File: src/rtl/frame_mem_pkg.sv
// Shared frame-buffer constants: default widths, frame geometry and client indices.
package frame_mem_pkg;

  localparam int FB_ADDR_W    = 19;
  localparam int FB_DATA_W    = 12;
  localparam int FRAME_W      = 640;
  localparam int FRAME_H      = 480;
  localparam int FRAME_PIXELS = FRAME_W * FRAME_H;

  localparam int CLIENT_VGA = 0;
  localparam int CLIENT_CAM = 1;
  localparam int CLIENT_ALU = 2;

  // Index increment that wraps at n, for client-ring arithmetic.
  function automatic int wrap_inc(input int idx, input int n);
    return (idx + 1 >= n) ? 0 : idx + 1;
  endfunction

endpackage

File: src/rtl/frame_port_arbiter_rr_arbiter.sv
// N-way round-robin pick: first requester at or after ptr, ignoring masked-out clients.
module rr_arbiter
  import frame_mem_pkg::*;
#(
  parameter int N     = 3,
  parameter int IDX_W = $clog2(N)
) (
  input  logic [N-1:0]     req,
  input  logic [N-1:0]     skip,
  input  logic [IDX_W-1:0] ptr,
  output logic [N-1:0]     gnt,
  output logic [IDX_W-1:0] gnt_idx,
  output logic             gnt_valid
);

  int               cand;
  logic [IDX_W-1:0] cand_idx;

  always_comb begin
    gnt       = '0;
    gnt_idx   = '0;
    gnt_valid = 1'b0;
    cand      = 0;
    cand_idx  = '0;
    for (int k = 0; k < N; k++) begin
      cand = int'(ptr) + k;
      if (cand >= N) cand = cand - N;
      cand_idx = IDX_W'(cand);
      if (!gnt_valid && req[cand_idx] && !skip[cand_idx]) begin
        gnt_valid     = 1'b1;
        gnt_idx       = cand_idx;
        gnt[cand_idx] = 1'b1;
      end
    end
  end

endmodule

File: src/rtl/frame_port_arbiter.sv
// Single-port frame-buffer arbiter: fixed-priority display client, round-robin for the
// rest, starvation guard, registered BRAM command and in-order read-return tagging.
module frame_port_arbiter
  import frame_mem_pkg::*;
#(
  parameter int NUM_CLIENTS = 3,
  parameter int ADDR_W      = FB_ADDR_W,
  parameter int DATA_W      = FB_DATA_W,
  parameter int RD_LAT      = 2,
  parameter int PRIO_CLIENT = CLIENT_VGA,
  parameter int MAX_STARVE  = 15
) (
  input  logic                          sys_clk,
  input  logic                          rst,
  input  logic [NUM_CLIENTS-1:0]        req,
  input  logic [NUM_CLIENTS-1:0]        we,
  input  logic [NUM_CLIENTS*ADDR_W-1:0] addr,
  input  logic [NUM_CLIENTS*DATA_W-1:0] wdata,
  output logic [NUM_CLIENTS-1:0]        gnt,
  output logic [NUM_CLIENTS-1:0]        rvalid,
  output logic [DATA_W-1:0]             rdata,
  output logic                          mem_en,
  output logic                          mem_we,
  output logic [ADDR_W-1:0]             mem_addr,
  output logic [DATA_W-1:0]             mem_wdata,
  input  logic [DATA_W-1:0]             mem_rdata
);

  localparam int IDX_W = $clog2(NUM_CLIENTS);
  localparam int CNT_W = (MAX_STARVE < 1) ? 1 : $clog2(MAX_STARVE + 1);
  localparam logic [NUM_CLIENTS-1:0] PRIO_MASK = NUM_CLIENTS'(1) << PRIO_CLIENT;
  localparam logic [IDX_W-1:0]       RR_RESET  = IDX_W'(wrap_inc(PRIO_CLIENT, NUM_CLIENTS));

  logic [IDX_W-1:0]       rr_ptr, rr_ptr_next, rr_idx, gnt_idx;
  logic [NUM_CLIENTS-1:0] rr_gnt;
  logic                   rr_valid, other_pending, force_rr, prio_win, rr_win, any_gnt;
  logic [CNT_W-1:0]       starve_cnt;
  logic                   tag_vld [RD_LAT];
  logic [IDX_W-1:0]       tag_idx [RD_LAT];
  int                     rr_step;

  assign other_pending = |(req & ~PRIO_MASK);
  assign force_rr      = other_pending && (starve_cnt == CNT_W'(MAX_STARVE));

  rr_arbiter #(
    .N     (NUM_CLIENTS),
    .IDX_W (IDX_W)
  ) u_rr (
    .req       (req),
    .skip      (PRIO_MASK),
    .ptr       (rr_ptr),
    .gnt       (rr_gnt),
    .gnt_idx   (rr_idx),
    .gnt_valid (rr_valid)
  );

  // Grant is suppressed during reset so no command can be issued while rst is high.
  always_comb begin
    gnt      = '0;
    gnt_idx  = '0;
    prio_win = 1'b0;
    rr_win   = 1'b0;
    if (!rst) begin
      if (req[PRIO_CLIENT] && !force_rr) begin
        prio_win = 1'b1;
        gnt      = PRIO_MASK;
        gnt_idx  = IDX_W'(PRIO_CLIENT);
      end else if (rr_valid) begin
        rr_win  = 1'b1;
        gnt     = rr_gnt;
        gnt_idx = rr_idx;
      end
    end
  end

  assign any_gnt = prio_win | rr_win;

  always_comb begin
    rr_step = wrap_inc(int'(rr_idx), NUM_CLIENTS);
    if (rr_step == PRIO_CLIENT) rr_step = wrap_inc(rr_step, NUM_CLIENTS);
    rr_ptr_next = IDX_W'(rr_step);
  end

  always_ff @(posedge sys_clk) begin
    if (rst) begin
      rr_ptr     <= RR_RESET;
      starve_cnt <= '0;
    end else begin
      if (rr_win) rr_ptr <= rr_ptr_next;
      if (prio_win && other_pending) begin
        if (starve_cnt != CNT_W'(MAX_STARVE)) starve_cnt <= starve_cnt + 1'b1;
      end else begin
        starve_cnt <= '0;
      end
    end
  end

  always_ff @(posedge sys_clk) begin
    if (rst) begin
      mem_en    <= 1'b0;
      mem_we    <= 1'b0;
      mem_addr  <= '0;
      mem_wdata <= '0;
    end else begin
      mem_en <= any_gnt;
      mem_we <= any_gnt & we[gnt_idx];
      if (any_gnt) begin
        mem_addr  <= addr[int'(gnt_idx)*ADDR_W +: ADDR_W];
        mem_wdata <= wdata[int'(gnt_idx)*DATA_W +: DATA_W];
      end
    end
  end

  // The last tag stage lines up with mem_rdata, which is then registered with its owner.
  always_ff @(posedge sys_clk) begin
    if (rst) begin
      for (int k = 0; k < RD_LAT; k++) begin
        tag_vld[k] <= 1'b0;
        tag_idx[k] <= '0;
      end
      rvalid <= '0;
      rdata  <= '0;
    end else begin
      tag_vld[0] <= any_gnt & ~we[gnt_idx];
      tag_idx[0] <= gnt_idx;
      for (int k = 1; k < RD_LAT; k++) begin
        tag_vld[k] <= tag_vld[k-1];
        tag_idx[k] <= tag_idx[k-1];
      end
      rvalid <= tag_vld[RD_LAT-1] ? (NUM_CLIENTS'(1) << tag_idx[RD_LAT-1]) : '0;
      if (tag_vld[RD_LAT-1]) rdata <= mem_rdata;
    end
  end

endmodule
File: config.mk
export PLATFORM = ihp-sg13g2
export DESIGN_NAME = frame_port_arbiter
export DESIGN_NICKNAME = d
export VERILOG_FILES = /design/src/rtl/frame_mem_pkg.sv /design/src/rtl/frame_port_arbiter_rr_arbiter.sv /design/src/rtl/frame_port_arbiter.sv
export SDC_FILE = /design/constraint.sdc
export NUM_CORES = 1
export LEC_CHECK = 0
export ABC_CLOCK_PERIOD_IN_PS = 1150
export CORE_UTILIZATION = 56
export DETAILED_ROUTE_END_ITERATION = 8
export DONT_BUFFER_PORTS = 1
export PLACE_DENSITY = 0.72
export SLEW_MARGIN = 30
export SYNTH_ARGS = -nofsm -noshare
export SYNTH_HDL_FRONTEND = slang
export SYNTH_SLANG_ARGS = --single-unit
File: constraint.sdc
create_clock -name sys_clk -period 1.15 [get_ports sys_clk]
set_input_delay 0.1725 -clock sys_clk [delete_from_list [all_inputs] [get_ports sys_clk]]
set_output_delay 0.1725 -clock sys_clk [all_outputs]
set_load 0.02 [all_outputs]
## Word level (Yosys, flattened, before mapping)

Memory sizes are Yosys's and may differ from the RTL's.
Cells that the tools add are included.

| cells by class | value |
|---|---|
| $add $sub $neg | 8 |
| multipliers | 2 |
| div/mod/pow operators | 0 |
| magnitude comparators | 12 |
| equal/unequal tests | 2 |
| shifts and indexed selects | 3 |
| mux-type cells | 53 |
| bitwise logic cells | 12 |
| reduce and logical (&&, ||, !) cells | 21 |

Operator list:

| kind | number |
|---|---|
| $shiftx 57x8->19 | 1 |
| $shiftx 36x7->12 | 1 |
| $ge 32x3->1 const B | 1 |
| $logic_not 32->1 | 1 |
| $mux 2 | 13 |
| $mux 1 | 23 |
| $mux 3 | 7 |
| $bmux 1 s2 | 7 |
| $lt 2x3->1 const B | 4 |
| $logic_and 1x1->1 | 11 |
| $mul 2x5->7 const B | 1 |
| $add 2x1->3 const B | 2 |
| $demux 1 s2 | 3 |
| $ge 2x1->1 const B | 3 |
| $ge 3x2->1 const B | 2 |
| $logic_not 1->1 | 6 |
| $or 3x3->3 | 2 |
| $reduce_or 2->1 | 3 |
| $or 1x1->1 | 5 |
| $add 3x1->4 const B | 1 |
| $add 4x1->4 const B | 1 |
| $eq 4x4->1 const B | 1 |
| $ge 4x2->1 const B | 1 |
| $mul 2x2->4 const B | 1 |
| other kinds (8) | 12 |

| storage, ports and cells | value |
|---|---|
| register bits after elaboration | 54 |
| bits in latches | 0 |
| bits in writable memories | 6 |
| ROM bits | 0 |
| bits of input ports | 113 |
| logic and storage cells | 123 |
| memories kept | 2 |

Memories:

| name | words | bits a word | rd ports | clocked after memory_dff | wr ports | RTL line | RTL |
|---|---|---|---|---|---|---|---|
| tag_idx | 2 | 2 | 2 | 0 | 2 | frame_port_arbiter.sv:39 | `logic [IDX_W-1:0] tag_idx [RD_LAT];` |
| tag_vld | 2 | 1 | 2 | 0 | 2 | frame_port_arbiter.sv:38 | `logic tag_vld [RD_LAT];` |

## Longest topological paths before layout

Gate-level depths: netlist (run 1).

| depth | value |
|---|---|
| depth in word-level cells | 23 |
| depth in mapped cells | 7 |

## Hierarchy

Synthesis (run 1) repeated with hierarchy kept, for this count alone.

| second synthesis, totals | value |
|---|---|
| cell total of the unflattened synthesis | 421 |
| area total of the unflattened synthesis | 6239.6 sq um |

By module, submodules not included:

| module | instances | cells an instance | area an instance (sq um) | seq. area each (sq um) |
|---|---|---|---|---|
| frame_port_arbiter | 1 | 405 | 6081.8 | 2939.3 |
| rr_arbiter | 1 | 16 | 157.9 | 0.0 |

## Worst setup path before layout (run 1)

Ideal clock, no wire load.

| timing | value |
|---|---|
| kind | reg2reg |
| from | register starve_cnt[0] |
| to | register mem_addr[12] |
| setup time | 0.120 ns |
| arrival time | 0.946 ns |
| data required time | 1.030 ns |
| path slack | 0.084 ns |
| cell stages (with the launch flop) | 7 |
| clock period less this slack | 1.066 ns |
| cell sequence | dfrbpq_1 > nand4_1 > a221oi_1 > buf_4 > buf_8 > a22oi_1 > nand3_1 |

| between the ends | value |
|---|---|
| word-level cells in the longest chain between the ends | 8 |

RTL lines:

| item | RTL line | RTL |
|---|---|---|
| start, declared | frame_port_arbiter.sv:37 | `logic [CNT_W-1:0] starve_cnt;` |
| start signal, assigned | frame_port_arbiter.sv:91 | `if (starve_cnt != CNT_W'(MAX_STARVE)) starve_cnt <= starve_cnt + 1'b1;` |
| $eq 4x4->1 (*) | frame_port_arbiter.sv:43 | `assign force_rr = other_pending && (starve_cnt == CNT_W'(MAX_STARVE));` |
| $logic_and 1x1->1 (*) | frame_port_arbiter.sv:43 |  |
| $logic_not 1->1 (*) | frame_port_arbiter.sv:64 | `if (req[PRIO_CLIENT] && !force_rr) begin` |
| $logic_and 1x1->1 (*) | frame_port_arbiter.sv:64 |  |
| $mux 2 | frame_port_arbiter.sv:64 |  |
| $mux 2 | frame_port_arbiter.sv:63 | `if (!rst) begin` |
| $mul 2x5->7 | frame_port_arbiter.sv:108 | `mem_addr <= addr[int'(gnt_idx)*ADDR_W +: ADDR_W];` |
| $shiftx 57x8->19 | frame_port_arbiter.sv:108 |  |
| end signal, assigned | frame_port_arbiter.sv:108 |  |
| end, declared | frame_port_arbiter.sv:24 | `output logic [ADDR_W-1:0] mem_addr,` |

Mark *: on every way between the ends. The rest lies on a longest branch, timed or not.
A chain may end at the register's enable or synchronous reset.

## Final worst setup path (run 1)

| timing | value |
|---|---|
| from | register starve_cnt[3] |
| to | output port gnt[0] |

| between the ends | value |
|---|---|
| word-level cells in the longest chain between the ends | 6 |

RTL lines:

| item | RTL line | RTL |
|---|---|---|
| $eq 4x4->1 | frame_port_arbiter.sv:43 |  |
| $logic_and 1x1->1 | frame_port_arbiter.sv:43 |  |
| $logic_not 1->1 | frame_port_arbiter.sv:64 |  |
| $logic_and 1x1->1 | frame_port_arbiter.sv:64 |  |
| $mux 3 | frame_port_arbiter.sv:64 |  |
| $mux 3 | frame_port_arbiter.sv:63 |  |
| end, declared | frame_port_arbiter.sv:19 | `output logic [NUM_CLIENTS-1:0] gnt,` |

Every way passes these cells.

==> run_results.csv, run 1 <==
group,metric,value,unit
run_status,violations,"max-fanout violations, negative setup slack",
synthesis,synth_cells,301,
die,io_pins,164,
clocking,clkLatencyLatePin,330,ps
route,drt_wl_total,17.5,mm
global_route,grt_max_degree,40,
die,die_h,133,um
critical_path,critPathRequiredTime,980,ps
synthesis,synth_comb_area_leader,"simple AND/OR/NAND/NOR gates",
sta,final_max_slew_viol_count,0,
final_layout,regArea,0.00294,mm2
critical_path,start_kind,"flop",
sta,slew_headroom,87.1,%
sta,finalSetupViolCount,29,
synthesis,ys_seq_elements,60,
sta,drv_fanout,1,
route,drtIter0Drc,390,
synthesis,yosys.cell_count.top_type,"nand3_1",
synthesis,synthTopCellsByCount,"nand3_1, dfrbpq_1, nand3b_1",
critical_path,crit_top_cell,"buf_2",
clocking,path_clk_slew,30,ps
critical_path,crit_chain,"nand4_1 -> buf_2 -> o21ai_1 -> buf_2 -> buf_8 -> nor2_2",
route,num_vias,3286,
synthesis,syn_area_per_cell,17.7,um2
critical_path,critPathSlowestCell,"dfrbpq_2",
die,core_area,0.00916,mm2
synthesis,seq_area_frac_synth,55.1,%
global_route,antenna_found_initial,0,
critical_path,crit_path_end_kind,"primary output",
die,dieArea,0.0176,mm2
synthesis,yosysTopAreaCell,"dfrbpq_1",
critical_path,cp_max_fo,6,
die,taps,0,
synthesis,yosys.area_share.simple,27.3,%
clocking,cts_buffers,17,
synthesis,ys.warnings.count,1,
clocking,cts.path.max_buffers,2,
clocking,cts_tree,"done",
synthesis,yosysTopAreaCellShare,55.1,%
route,drc,0,
place,placedCellCount,370,
critical_path,cp_num_buf_inv,3,
synthesis,yosys-top-cells-area,"dfrbpq_1, nand3_1, nand3b_1",
power_and_ir_drop,ir_worst_vdd,6.91,mV
sta,hold_ws,6.78,ps
place,gp_congestion,0.580,
global_route,grt_use_total,13.0,%
power_and_ir_drop,p_leak,154,nW
critical_path,crit_family,"buffers and inverters",
synthesis,synth_mux_area_share,0,%
place,pre_cts_slack,-14.8,ps
route,wl_per_cell,34.3,um
sta,tns,-2420,ps
place,place_area,0.00589,mm2
clocking,cts.sinks,60,
synthesis,synth_area,0.00534,mm2
route,drt-vias-per-instance,6.44,
run_status,outcome,"complete, but fails checks",
place,dp_hpwl,9.77,mm
global_route,grt_overflow_total,0,
final_layout,antennaDiodeCount,0,
critical_path,worst-path-stages,6,
sta,worstMarginPinSlew,323,ps
final_layout,final_layout_size_suffix_gt1_share,9.61,%
sta,setup_slack,-209,ps
critical_path,r2r_cells,8,
worst_hold_path,hold_class,"in -> reg",
sta,finClkSkew,2.45,ps
final_layout,multi_input_area,0.00208,mm2
synthesis,synth-compound-area-share,10.7,%
sta,hold_viol,0,
worst_hold_path,hold_depth,2,
synthesis,synth_ff_type,"dfrbpq_1",
final_layout,area_growth,55.9,%
synthesis,synth_xor_area_share,0.816,%
sta,rsz0062_at_grt,"true",
sta,fin_crit_sh,118,%
clocking,htree_num_levels,4,
run,max_cap_viol_count,0,
route,ant_nets,0,
final_layout,nets,621,
power_and_ir_drop,finalPower,5.27,mW
final_layout,n_fill_cell,211,
critical_path,worst_path_largest_cell_delay,190,ps
clocking,cts_root_buffer,"buf_4",
power_and_ir_drop,powerDensity,633,mW/mm2
global_route,grt_pass1_wl,24.5,mm
critical_path,cp_data_arrival_time,1190,ps
final_layout,fin_util,90.8,%
die,std_cell_rows,25,
sta,fmax,736,MHz
critical_path,criticalPathCategory,"reg -> out",
die,initial_utilization,58.2,%
die,die_w,133,um
sta,fin_crit,1360,ps
synthesis,yosysUniqueCellTypes,26,
global_route,grt_pass1_vias,3186,
final_layout,fin_cells,510,
final_layout,final_area,0.00832,mm2
route,firstDrtPassIters,4,
place,port_buffers,0,
## final cells by class
| type | count | share of cell area, % |
|---|---|---|
| clock buffer | 17 | 4.71 |
| clock inverter | 4 | 0.262 |
| inverter | 5 | 0.327 |
| multi-input combinational | 208 | 25.0 |
| sequential | 60 | 35.4 |
| tie | 60 | 5.23 |
| timing repair buffer | 156 | 29.1 |
## kinds of logic (layout without fill, tap and decap cells)
| logic type | after synthesis | in the layout |
|---|---|---|
| compound gates | 54 | 54 |
| xor+xnor | 3 | 3 |
| buf+inv | 32 | 182 |
| flops | 60 | 60 |
| other cells | 1 | 60 |
| simple gates | 151 | 151 |
## power by group
part,internal (mW),total [mW],switching (mW)
combinational,0.330,0.532,0.201
clock,1.06,1.66,0.603
sequential,2.96,3.08,0.118
## repair_timing
item	in CTS	in global routing
endpoints found under the hold margin	53	5
pin swaps	43	26
resized for setup	22	9
endpoints found under the setup margin	6	37
setup buffers	10	7
hold buffers	101	5
## worst reg2reg max path: stages (launching register included)
cell	delay, ps
dfrbpq_2	190
nand4_1	150
buf_2	120
o21ai_1	120
buf_2	130
buf_2	120
buf_4	130
nand3_1	120
nand3_1	80
## path summary, 6_finish.rpt
kind	start	slack (ps)	end
hold reg to reg	tag_idx[0][1]$_SDFF_PP0_	260	tag_idx[0][3]$_SDFF_PP0_
setup / recovery	starve_cnt[3]$_SDFFE_PP0P_	-210	gnt[0]
hold / removal	rst	7	mem_wdata[8]$_SDFFE_PP0P_
setup reg to reg	starve_cnt[3]$_SDFFE_PP0P_	-130	mem_addr[7]$_SDFFE_PP0P_
## metal layers
| metal | track usage, % | wire [um] | vias to the layer above |
|---|---|---|---|
| Metal5 | 0 | 27 | - |
| Metal3 | 17.2 | 6810 | 207 |
| Metal2 | 36.1 | 9410 | 1575 |
| Metal1 | - | - | 1498 |
| Metal4 | 1.23 | 1250 | 6 |
## registers in the layout, summed over array words and instances (netlist names)
name	count
tag_idx	4
rr_ptr	2
tag_vld	2
mem_addr	19
starve_cnt	4
rdata	12
rvalid	3
mem_wdata	12
mem_we	1
mem_en	1
## cell usage in the layout (no fill, tap or decap), types with 2 or more instances in the layout
cell / n
dlygate4sd3_1: 105
nand3_1: 63
tiehi: 60
dfrbpq_1: 57
nand3b_1: 32
a22oi_1: 31
buf_8: 29
buf_1: 24
nand2_1: 16
a21oi_1: 16
nand2b_1: 15
inv_1: 9
nor2_1: 7
buf_2: 7
buf_4: 6
nor2b_1: 5
nor3_1: 4
a221oi_1: 3
dfrbpq_2: 3
and2_1: 2
o21ai_1: 2
and3_1: 2
a21o_1: 2
xor2_1: 2
buf_16: 2
Note: power is estimated with default switching activity, not from simulation.
==> run 2: changes to the inputs <==
ABC_CLOCK_PERIOD_IN_PS = 1220   (was 1150)
PLACE_DENSITY = 0.75   (was 0.72)
clock period = 1.22 ns   (was 1.15 ns; I/O delays follow)
==> run 2 against run 1 <==
  * The flow still finishes with violations (max-fanout violations, negative setup slack)
  * Die area is the same
  * Combinational power shrank 10%
  * Clock skew is 2.1 ps higher
  * Sequential power is 6% lower
  * Final cell count down 2.7%
  * Highest routed layer unchanged
  * First-iteration DRC count is 6.7% higher
  * Worst hold slack better by 5.6 ps
  * Non-clock buffer count is 14 lower
  * Routed wire length up 2.6%
  * Power decreased by 5.6%
  * Clock power decreased by 4%
==> run_results.csv, run 2 (same netlist as run 1, synthesis figures left out) <==
group,metric,value,unit
global_route,grt_overflow_total,0,
clocking,cts_buffers,17,
critical_path,cp_data_arrival_time,1210,ps
run_status,outcome,"complete, but fails checks",
die,io_pins,164,
place,placedCellCount,368,
power_and_ir_drop,powerDensity,618,mW/mm2
critical_path,worst_path_largest_cell_delay,190,ps
worst_hold_path,hold_depth,2,
critical_path,start_kind,"flop",
final_layout,mostFrequentLayoutCells,"dlygate4sd3_1, nand3_1, tiehi, dfrbpq_1, nand3b_1",
route,num_vias,3306,
clocking,htree_num_levels,4,
sta,tns,-759,ps
die,dieArea,0.0176,mm2
sta,rsz0062_at_grt,"true",
route,drtIter0Drc,416,
critical_path,critPathSlowestCell,"dfrbpq_2",
critical_path,r2r_cells,8,
route,wl_per_cell,36.2,um
clocking,cts.sinks,60,
place,pre_cts_slack,28.8,ps
die,std_cell_rows,25,
route,ant_nets,0,
worst_hold_path,hold_class,"in -> reg",
sta,hold_viol,0,
final_layout,area_growth,51.0,%
critical_path,critPathRequiredTime,1040,ps
power_and_ir_drop,ir_worst_vdd,8.04,mV
sta,worstMarginPinSlew,220,ps
final_layout,fin_cells,496,
die,die_h,133,um
clocking,cts_tree,"done",
critical_path,cp_max_fo,2,
final_layout,regArea,0.00294,mm2
sta,drv_fanout,1,
final_layout,nets,607,
sta,finClkSkew,4.58,ps
sta,fin_crit_sh,114,%
route,firstDrtPassIters,4,
final_layout,top_register,"mem_addr",
sta,setup_slack,-170,ps
global_route,grt_use_total,12.6,%
run,max_cap_viol_count,0,
sta,finalSetupViolCount,19,
run_status,violations,"max-fanout violations, negative setup slack",
final_layout,multi_input_area,0.00208,mm2
sta,fmax,719,MHz
die,taps,0,
place,port_buffers,0,
place,dp_hpwl,9.71,mm
final_layout,largest_reg_flops,19,
global_route,grt_pass1_vias,3063,
global_route,antenna_found_initial,0,
die,core_area,0.00916,mm2
sta,slew_headroom,91.2,%
die,die_w,133,um
final_layout,antennaDiodeCount,0,
final_layout,largestRegisters,"mem_addr x19, mem_wdata x12, rdata x12",
global_route,grt_max_degree,40,
power_and_ir_drop,p_leak,164,nW
route,drt_wl_total,18.0,mm
place,gp_congestion,0.597,
clocking,cts.path.max_buffers,2,
sta,fin_crit,1390,ps
route,drc,0,
clocking,clkLatencyLatePin,330,ps
final_layout,final_layout_size_suffix_gt1_share,8.67,%
critical_path,crit_top_cell,"buf_2",
die,initial_utilization,58.2,%
critical_path,crit_path_end_kind,"primary output",
route,drt-vias-per-instance,6.67,
clocking,path_clk_slew,30,ps
final_layout,fin_util,87.9,%
critical_path,crit_chain,"nand4_1 -> buf_2 -> o21ai_1 -> buf_2 -> buf_8 -> nor2_2",
critical_path,criticalPathCategory,"reg -> out",
final_layout,n_fill_cell,230,
sta,final_max_slew_viol_count,0,
global_route,grt_pass1_wl,23.5,mm
final_layout,final_common_cell,"dlygate4sd3_1",
clocking,cts_root_buffer,"buf_4",
[run 2: changes by cell type in the layout (fill, tap and decap cells not counted)]
cell,delta
dlygate4sd3_1,-11
buf_2,+2
buf_1,+1
buf_8,-2
dfrbpq_2,-2
dfrbpq_1,+2
buf_4,-4
[run 2: routing by layer]
| metal | routed length, um | track usage, % | vias up |
|---|---|---|---|
| Metal1 | - | - | 1462 |
| Metal2 | 9130 | 33.1 | 1567 |
| Metal3 | 6600 | 16.9 | 275 |
| Metal4 | 2210 | 2.73 | 2 |
| Metal5 | 7 | 0 | - |
[run 2: where the power goes]
part           total [mW]  switching (mW)  internal, mW
registers            2.90           0.112          2.79
clock network        1.59           0.598         0.995
logic               0.479           0.192         0.288
total                4.98           0.902          4.07
[run 2: path summary, 6_finish.rpt]
kind / from / end / slack [ps]
max: starve_cnt[3]$_SDFFE_PP0P_ / gnt[0] / -170
min reg2reg: tag_vld[0][0]$_SDFF_PP0_ / tag_vld[0][1]$_SDFF_PP0_ / 260
min: rst / rr_ptr[0]$_SDFFE_PP1P_ / 10
max reg2reg: starve_cnt[3]$_SDFFE_PP0P_ / mem_addr[8]$_SDFFE_PP0P_ / -50
[run 2: what timing repair did]
| action | CTS | global route |
|---|---|---|
| pin swaps | 4 | 10 |
| setup buffers | 12 | 5 |
| gates resized for setup | 18 | 14 |
| endpoints found under the setup margin | 3 | 37 |
| endpoints found under the hold margin | 53 | 11 |
| hold buffers | 84 | 11 |
[run 2: layout make-up]
type,count,share of cell area (%)
Clock buffer,17,4.86
Clock inverter,4,0.270
Inverter,5,0.338
Multi-Input combinational cell,208,25.8
Sequential cell,60,36.5
Tie cell,60,5.41
Timing Repair Buffer,142,26.8
[run 2: per-stage QoR]
step                total power [mW]  hold WS (ps)  instance area, um2
finish                          4.98          12.4                8060
floorplan                       3.08           246                5760
CTS                             4.87        0.0198                7770
detailed placement              3.13           246                5800
global placement                3.13           246                5800
global route                    5.12         -6.41                8060
[run 2: worst max-delay path: cells and delay by family (launching register included)]
family / cells / cell delay [ps]
simple gates: 2 / 210
flops: 1 / 190
buf+inv: 3 / 360
compound gates: 1 / 140
==> run 3: changes to the inputs <==
REMOVE_ABC_BUFFERS = 1   (was default)
==> run 3 against run 2 <==
  * The flow still finishes with violations (max-fanout violations, negative setup slack)
  * Routed wire length is 5.2% lower
  * First-iteration DRC count decreased by 19%
  * Sequential power barely moved
  * Non-clock buffer count fell by 3
  * Critical path type unchanged
  * Clock skew about the same
  * Sequential share of layout area grew 0.89 points
  * Via count shrank 6.0%
  * Clock power fell by 3%
  * Highest routed layer unchanged
  * Critical endpoint is now gnt[2]
==> run_results.csv, run 3 (same netlist as run 1, synthesis figures left out) <==
group,metric,value,unit
final_layout,n_fill_cell,255,
final_layout,final_common_cell,"dlygate4sd3_1",
clocking,htree_num_levels,4,
final_layout,mostFrequentLayoutCells,"dlygate4sd3_1, nand3_1, tiehi, dfrbpq_1, nand3b_1",
critical_path,critPathLaunch,"starve_cnt[3]$_SDFFE_PP0P_",
die,dieArea,0.0176,mm2
worst_hold_path,min-delay-start,"rst",
final_layout,top_register,"mem_addr",
sta,setup_slack,-36.0,ps
critical_path,start_kind,"flop",
power_and_ir_drop,power_frac_seq,59.3,%
power_and_ir_drop,p_comb_share,9.0,%
sta,fin_crit_sh,103,%
clocking,cts.sinks,60,
clocking,cts_root_buffer,"buf_4",
power_and_ir_drop,switchingPower,0.848,mW
final_layout,area_growth,47.4,%
power_and_ir_drop,finalPower,4.90,mW
power_and_ir_drop,internal-power,4.05,mW
final_layout,largest_reg_flops,19,
final_layout,final_area,0.00786,mm2
power_and_ir_drop,netSwitchingFraction,17.3,%
final_layout,final_layout_size_suffix_gt1_share,8.11,%
route,wl_per_cell,34.5,um
place,port_buffers,0,
place,gp_congestion,0.572,
sta,finClkSkew,4.75,ps
global_route,use_metal3,17.4,%
die,io_pins,164,
run,max_cap_viol_count,0,
sta,hold_viol,0,
final_layout,largestRegisters,"mem_addr x19, mem_wdata x12, rdata x12",
clocking,cts_buffers,17,
global_route,top_usage_layer,"Metal2",
power_and_ir_drop,p_leak,167,nW
run_status,violations,"max-fanout violations, negative setup slack",
global_route,grt_overflow_total,0,
place,dp_hpwl,10.1,mm
route,drt-vias-per-instance,6.30,
critical_path,crit_path_end_kind,"primary output",
power_and_ir_drop,powerDensity,623,mW/mm2
critical_path,crit_end,"gnt[2]",
global_route,antenna_found_initial,0,
route,num_vias,3108,
critical_path,cp_data_arrival_time,1070,ps
critical_path,critPathRequiredTime,1040,ps
global_route,grt_pass1_wl,23.8,mm
global_route,grt_use_total,12.8,%
critical_path,r2r-start,"starve_cnt[3]$_SDFFE_PP0P_",
sta,final_max_slew_viol_count,0,
clocking,path_clk_slew,30,ps
critical_path,r2r_cells,8,
critical_path,r2r-end,"mem_addr[8]$_SDFFE_PP0P_",
clocking,cts.path.max_buffers,2,
route,ant_nets,0,
route,drtIter0Drc,339,
global_route,grt_pass1_vias,3012,
worst_hold_path,hold_class,"in -> reg",
final_layout,antennaDiodeCount,0,
die,die_w,133,um
route,firstDrtPassIters,4,
critical_path,cp_max_fo,2,
route,drt_wl_total,17.0,mm
die,core_area,0.00916,mm2
sta,slew_headroom,92.1,%
global_route,grt_max_degree,40,
die,std_cell_rows,25,
die,taps,0,
sta,fmax,796,MHz
clocking,cts_tree,"done",
run_status,outcome,"complete, but fails checks",
sta,rsz0062_at_grt,"true",
global_route,metal4_usage,0.911,%
sta,worstMarginPinSlew,198,ps
power_and_ir_drop,ir_worst_vdd,5.98,mV
die,die_h,133,um
sta,drv_fanout,1,
global_route,use_metal2,35.3,%
place,place_area,0.00578,mm2
route,drc,0,
die,initial_utilization,58.2,%
clocking,clkLatencyLatePin,330,ps
power_and_ir_drop,p_clk_share,31.7,%
final_layout,nets,604,
critical_path,r2r_slack,-30,ps
sta,fin_crit,1260,ps
critical_path,criticalPathCategory,"reg -> out",
sta,finalSetupViolCount,6,
==> run 3: cell types whose count changed in the layout (fill, tap and decap cells not counted), sizes merged <==
cell and change:
buf -2, dlygate4sd3 -1
==> run 3: power by group through the flow <==
stage | logic (mW) | clock network [mW] | registers (mW)
3_5_place_dp | 0.204 | 0 | 2.93
2_1_floorplan | 0.145 | 0 | 2.90
5_1_grt | 0.471 | 1.67 | 2.91
4_1_cts | 0.394 | 1.57 | 2.90
3_3_place_gp | 0.199 | 0 | 2.92
6_report | 0.440 | 1.55 | 2.90
==> run 3: worst max-delay path, cell delays in order, from the launching register on <==
cell and delay, ps:
dfrbpq_2 180, nand4_1 140, a221oi_1 160, buf_2 120, buf_8 70, buf_8 70
==> run 3: repair_timing <==
action / 4_1_cts / 5_1_grt
setup buffers: 7 / 0
endpoints found under the hold margin: 52 / 4
hold buffers: 87 / 6
pin swaps: 5 / 2
setup endpoints to repair: 3 / 32
resized for setup: 11 / 9
==> run 3: area by class of cell <==
| class | instances | area [um2] | share of cell area (%) |
|---|---|---|---|
| sequential | 60 | 2940 | 37.4 |
| multi-input combinational | 208 | 2080 | 26.4 |
| timing repair buffer | 139 | 1970 | 25.0 |
| tie | 60 | 435 | 5.54 |
| clock buffer | 17 | 392 | 4.98 |
| inverter | 5 | 27.2 | 0.346 |
| clock inverter | 4 | 21.8 | 0.277 |
==> run 3: worst min path at each step <==
stage                                      end  cells after the start
finish               mem_wdata[6]$_SDFFE_PP0P_                      2
global route        mem_wdata[10]$_SDFFE_PP0P_                      2
CTS                   mem_addr[0]$_SDFFE_PP0P_                      2
detailed placement    tag_vld[0][1]$_SDFF_PP0_                      1
global placement      tag_idx[0][2]$_SDFF_PP0_                      1
floorplan                rdata[0]$_SDFFE_PP0P_                      1
==> run 3: per-stage QoR <==
step	utilization, %	std cells	setup WS (ps)	hold slack (ps)	setup TNS (ps)
floorplan	-	333	-852	236	-28320
global placement	63.1	370	48.4	248	0
CTS	84.2	485	-51.4	0.300	-61.9
global route	85.8	493	-134	0.0669	-2550
finish	85.8	493	-36.0	17.1	-121
detailed placement	63.1	370	52.0	255	0
==> run 3: routing by layer <==
metal   up-vias  wire length (um)
Metal1     1458                 -
Metal2     1440              8600
Metal3      208              6660
Metal4        2              1740
Metal5        -                21
